--- src/rtl/proc_pkg.sv ---
// Shared definitions for the 4-stage core (IF, ID, EX, WB): opcode encodings,
// default datapath widths and the field values that make up a pipeline bubble.
package proc_pkg;

  localparam logic [1:0] OP_ADD  = 2'b00;
  localparam logic [1:0] OP_ADDI = 2'b01;
  localparam logic [1:0] OP_RSVD = 2'b10;
  localparam logic [1:0] OP_NOP  = 2'b11;

  localparam int DEF_DATA_W = 8;
  localparam int DEF_REG_AW = 3;

  localparam logic BUBBLE_VLD      = 1'b0;
  localparam logic BUBBLE_ALU_SEL  = 1'b0;
  localparam logic BUBBLE_REGWRITE = 1'b0;

  // NOP and the reserved encoding both travel down the pipe as bubbles.
  function automatic logic is_bubble_op(input logic [1:0] opcode);
    return (opcode == OP_NOP) || (opcode == OP_RSVD);
  endfunction

endpackage

--- src/rtl/id_ex_bypass.sv ---
// Combinational source-operand resolver for one register read port.
// With ID_EX_BYPASS_EN defined, a same-cycle WB write to the addressed
// register (never x0) is forwarded in place of the stale register-file data.
// Without it the register-file data passes straight through.
module id_ex_bypass
  import proc_pkg::*;
#(
  parameter int DATA_W = DEF_DATA_W,
  parameter int REG_AW = DEF_REG_AW
) (
  input  logic [REG_AW-1:0] rs_addr,
  input  logic [DATA_W-1:0] rs_data,
  input  logic              wb_regwrite,
  input  logic [REG_AW-1:0] wb_rd_addr,
  input  logic [DATA_W-1:0] wb_data,
  output logic [DATA_W-1:0] rs_res
);

`ifdef ID_EX_BYPASS_EN
  logic hit;

  assign hit    = wb_regwrite && (wb_rd_addr == rs_addr) && (wb_rd_addr != '0);
  assign rs_res = hit ? wb_data : rs_data;
`else
  logic unused_wb;

  assign unused_wb = ^{wb_regwrite, wb_rd_addr, wb_data, rs_addr};
  assign rs_res    = rs_data;
`endif

endmodule

--- src/rtl/id_ex_pipe.sv ---
// ID -> EX pipeline register. Captures decode control and operands, muxes
// operand B (register or immediate), turns NOP/reserved/invalid slots into
// clean bubbles and counts them with a saturating counter.
// Priority per edge: flush > stall > capture.
// Optional: ID_EX_BYPASS_EN forwards WB write data into the captured operands.
module id_ex_pipe
  import proc_pkg::*;
#(
  parameter int DATA_W = DEF_DATA_W,
  parameter int REG_AW = DEF_REG_AW,
  parameter int CNT_W  = 8
) (
  input  logic              clk,
  input  logic              rst_n,
  input  logic              id_valid,
  input  logic [1:0]        id_opcode,
  input  logic              id_alu_sel,
  input  logic              id_alusrc,
  input  logic              id_regwrite,
  input  logic [REG_AW-1:0] id_rs1_addr,
  input  logic [REG_AW-1:0] id_rs2_addr,
  input  logic [DATA_W-1:0] id_rs1_data,
  input  logic [DATA_W-1:0] id_rs2_data,
  input  logic [DATA_W-1:0] id_imm,
  input  logic [REG_AW-1:0] id_rd_addr,
  input  logic              stall,
  input  logic              flush,
  input  logic              wb_regwrite,
  input  logic [REG_AW-1:0] wb_rd_addr,
  input  logic [DATA_W-1:0] wb_data,
  output logic              ex_valid,
  output logic              ex_alu_sel,
  output logic              ex_regwrite,
  output logic [DATA_W-1:0] ex_op_a,
  output logic [DATA_W-1:0] ex_op_b,
  output logic [REG_AW-1:0] ex_rd_addr,
  output logic [CNT_W-1:0]  bubble_cnt
);

  logic [DATA_W-1:0]        rs1_res;
  logic [DATA_W-1:0]        rs2_res;
  logic signed [DATA_W-1:0] op_b_p0;
  logic                     bubble_p0;

  logic                     vld_p1;
  logic                     alu_sel_p1;
  logic                     regwrite_p1;
  logic signed [DATA_W-1:0] op_a_p1;
  logic signed [DATA_W-1:0] op_b_p1;
  logic [REG_AW-1:0]        rd_p1;
  logic [CNT_W-1:0]         bubble_cnt_p1;

  // Counter increment that sticks at all-ones instead of wrapping.
  function automatic logic [CNT_W-1:0] sat_inc(input logic [CNT_W-1:0] v);
    return (&v) ? v : v + CNT_W'(1);
  endfunction

  id_ex_bypass #(.DATA_W(DATA_W), .REG_AW(REG_AW)) u_bypass_rs1 (
    .rs_addr     (id_rs1_addr),
    .rs_data     (id_rs1_data),
    .wb_regwrite (wb_regwrite),
    .wb_rd_addr  (wb_rd_addr),
    .wb_data     (wb_data),
    .rs_res      (rs1_res)
  );

  id_ex_bypass #(.DATA_W(DATA_W), .REG_AW(REG_AW)) u_bypass_rs2 (
    .rs_addr     (id_rs2_addr),
    .rs_data     (id_rs2_data),
    .wb_regwrite (wb_regwrite),
    .wb_rd_addr  (wb_rd_addr),
    .wb_data     (wb_data),
    .rs_res      (rs2_res)
  );

  // Stage p0 (ID side): bubble detection and operand-B source select.
  always_comb begin
    bubble_p0 = !id_valid || is_bubble_op(id_opcode);
    op_b_p0   = id_alusrc ? id_imm : rs2_res;
  end

  // Stage p1 (EX side): flush loads a bubble, stall holds, otherwise capture.
  // Bubble loads never look at alu_sel/alusrc, so undefined NOP controls stay out.
  always_ff @(posedge clk or negedge rst_n) begin
    if (!rst_n) begin
      vld_p1        <= BUBBLE_VLD;
      alu_sel_p1    <= BUBBLE_ALU_SEL;
      regwrite_p1   <= BUBBLE_REGWRITE;
      op_a_p1       <= '0;
      op_b_p1       <= '0;
      rd_p1         <= '0;
      bubble_cnt_p1 <= '0;
    end else if (flush || (!stall && bubble_p0)) begin
      vld_p1        <= BUBBLE_VLD;
      alu_sel_p1    <= BUBBLE_ALU_SEL;
      regwrite_p1   <= BUBBLE_REGWRITE;
      op_a_p1       <= '0;
      op_b_p1       <= '0;
      rd_p1         <= '0;
      bubble_cnt_p1 <= sat_inc(bubble_cnt_p1);
    end else if (!stall) begin
      vld_p1        <= 1'b1;
      alu_sel_p1    <= id_alu_sel;
      regwrite_p1   <= id_regwrite;
      op_a_p1       <= rs1_res;
      op_b_p1       <= op_b_p0;
      rd_p1         <= id_rd_addr;
    end
  end

  assign ex_valid    = vld_p1;
  assign ex_alu_sel  = alu_sel_p1;
  assign ex_regwrite = regwrite_p1;
  assign ex_op_a     = op_a_p1;
  assign ex_op_b     = op_b_p1;
  assign ex_rd_addr  = rd_p1;
  assign bubble_cnt  = bubble_cnt_p1;

endmodule
--- config.mk ---
export PLATFORM = asap7
export DESIGN_NAME = id_ex_pipe
export DESIGN_NICKNAME = d
export VERILOG_FILES = /design/src/rtl/proc_pkg.sv /design/src/rtl/id_ex_bypass.sv /design/src/rtl/id_ex_pipe.sv
export SDC_FILE = /design/constraint.sdc
export NUM_CORES = 1
export LEC_CHECK = 0
export BUFFER_PORTS_ARGS = -buffer_cell BUFx2_ASAP7_75t_R
export CORE_MARGIN = 1.5
export CORE_UTILIZATION = 45
export CORNER = BC
export CTS_CLUSTER_DIAMETER = 8
export DETAILED_ROUTE_END_ITERATION = 8
export PLACE_DENSITY = 0.79
export SETUP_SLACK_MARGIN = 10.0
export SYNTH_ARGS = -nofsm -noshare
export SYNTH_HDL_FRONTEND = slang
export SYNTH_SLANG_ARGS = --single-unit
--- constraint.sdc ---
# times in ps, capacitances in fF
create_clock -name clk -period 160 [get_ports clk]
set_input_delay 32 -clock clk [delete_from_list [all_inputs] [get_ports clk]]
set_output_delay 32 -clock clk [all_outputs]
set_load 0.5 [all_outputs]
==> metrics.csv <==
metric;value;unit
status;finished, final reports clean;
syn_inst;140;
htreeDepth;2;
yosys_warnings;1;
grt_use_m3;11.0;%
m4_usage;3.37;%
place.gp.congestion;0.505;
synthTopCellsByArea;DFFASRHQNx1 (54%), AO32x1 (12%), INVx1 (6.9%), AO21x1 (5.0%), AND2x2 (3.3%);
grt-ovfl-total;0;
die_h;9.81;um
cp_max_fo;3;
setup.worst_path.class;flop to output port;
fin_skew;2.95;ps
yosysSeqAreaShare;54.4;%
post-place-ws;11.2;ps
drt_iter0_drc;34;
finalCritPeriodShare;95.8;%
first_pass_iters;4;
seqCellArea;11.4;um2
use_m2;14.6;%
area_delta_synth_final;50.6;%
tightest_slew;110;ps
synthesis.area;20.9;um2
clk_latency;37;ps
fillers;240;
avgSynthCellArea;0.149;um2
die-width;9.81;um
tns;0;ps
hold_path_class;input port to asynchronous set/reset pin;
cp.required;128;ps
max-slew-margin-rel;65.8;%
layout-drive-gt1-share;47.7;%
grt_pass1_vias;1697;
track_usage;6.61;%
synth_top_area_share;54.4;%
vias;1838;
routed_wl;517;um
timing.final.hold_violations;0;
insertedDiodeCount;0;
top_usage_layer;M2;
path_clk_slew;22;ps
fin_crit;153;ps
fin_cells;312;
multiInputGateArea;7.44;um2
routed_via_density;5.89;
io_buffers;65;
grt_first_pass_wirelength;815;um
cts_made_buffers;5;
grt_max_degree;31;
reg2reg_depth;5;
io_pins;85;
setup_viol;0;
drc;0;
worst_setup_path_start_kind;flop;
cts-root-buf;BUFx2;
critPathCaptureType;output port;
cts_tree;built;
finalNetCount;318;
finalMaxSlewViolations;0;
dp_hpwl;386;um
arrival;121;ps
leakagePower;15.7;nW
initial_core_util;47.8;%
max_freq;6530;MHz
yosysTopAreaCell;DFFASRHQNx1;
detail_route.wl_per_cell;1.66;um
core-area;43.7;um2
max_cap_violations;0;
hold_buffers;0;
vdd_ir_drop_max;6.30;mV
rsz0062_at_grt;yes;
power_density;31200;mW/mm2
fp.dieArea;96.3;um2
setup_ws;6.75;ps
final_util;71.9;%
row_count;24;
cts_buffer_depth;2;
dp_cells;285;
synth_seq_cells;30;
yosysUniqueCellTypes;27;
ant_nets;0;
clock_sinks;30;
[layout make-up]
| class | instances | share of cell area [%] |
|---|---|---|
| clock inverter | 1 | 0.278 |
| clock buffer | 7 | 2.46 |
| timing repair buffer | 95 | 23.7 |
| inverter | 34 | 5.14 |
| tie | 30 | 4.17 |
| multi-input combinational | 67 | 23.6 |
| sequential | 30 | 36.1 |
| tap | 48 | 4.45 |
[sequential cells by signal, indices dropped and copies added, names as in the netlist]
signal / flops
ex_rd_addr: 3
ex_valid: 1
bubble_cnt: 8
ex_regwrite: 1
ex_op_b: 8
ex_alu_sel: 1
ex_op_a: 8
[power by group]
part	internal (W)	switching, W	leakage, nW	total, W
Clock	0.000116	0.000102	0.663	0.000218
Combinational	0.000280	0.000206	11.8	0.000486
Sequential	0.000253	0.0000262	3.22	0.000279
[per-stage QoR]
stage                     cell area (um2)  hold slack, ps  total power [W]
after floorplan                      22.2            15.1         0.000498
after global placement               28.6            45.3         0.000613
after detailed placement             28.6            45.6         0.000616
after CTS                            30.8            2.83         0.000934
after global routing                 31.5            1.16          0.00102
final                                31.5            2.66         0.000983
[synthesized netlist by cell type]
master        n
AND2x2        8
AND3x1        1
AND4x1        1
AO21x1       12
AO32x1       21
AOI211x1      1
AOI21x1       3
AOI22x1       3
BUFx2         6
BUFx3         1
BUFx6f        1
DFFASRHQNx1  30
INVx1        33
INVx2         1
NAND2x1       1
NOR2x1        2
NOR3x1        1
OA211x2       1
OA21x2        1
OA22x2        1
OAI21x1       3
OR2x2         1
OR3x1         1
OR4x1         3
TIEHIx1       1
XNOR2x1       1
XNOR2x2       1
[timing repair]
action,4_1_cts,5_1_grt
setup buffers,12,7
gates resized for setup,11,5
pin swaps,0,1
endpoints found under the setup margin,9,10
[layer usage]
layer | vias up | wire length [um]
M7 | - | 0
M5 | 0 | 40
M1 | 694 | -
M3 | 148 | 224
M6 | 0 | 0
M2 | 961 | 193
M4 | 35 | 59
[kinds of logic (layout without fill, tap and decap cells)]
| group | Yosys count | in the layout | share of synthesized area (%) |
|---|---|---|---|
| buffers and inverters | 42 | 137 | 10.4 |
| other | 1 | 30 | 0.209 |
| AND/OR/NAND/NOR | 19 | 19 | 8.58 |
| AO/OA/AOI/OAI | 46 | 46 | 24.8 |
| flip-flops | 30 | 30 | 54.4 |
| XOR/XNOR | 2 | 2 | 1.61 |
[critical path, stage by stage, from the launching register on]
cell and delay (ps):
DFFASRHQNx1 50, BUFx3 19, INVx2 5, BUFx3 11
[worst paths after layout]
kind	from	endpoint	slack, ps
max	bubble_cnt[2]	bubble_cnt[2]	7
min	rst_n	bubble_cnt[3]	3
max reg2reg	bubble_cnt[2]	bubble_cnt[4]	11
min reg2reg	ex_op_b[3]	ex_op_b[3]	49
max in group asynchronous	rst_n	bubble_cnt[2]	127
min in group clk	id_rs1_data[2]	ex_op_a[2]	4
[cells in the final DEF (no fill, tap or decap), types with 2 or more instances in the layout]
cell type    netlist  final
OR4x1              3      3
INVx2              1      9
INVx1             33     25
DFFASRHQNx1       30     30
AND2x2             8      8
BUFx3              1     37
BUFx2              6     63
TIEHIx1            1     30
OAI21x1            3      3
AOI21x1            3      3
AO21x1            12     12
AOI22x1            3      3
AO32x1            21     21
NOR2x1             2      2
Note: power is estimated with default switching activity, not from simulation.
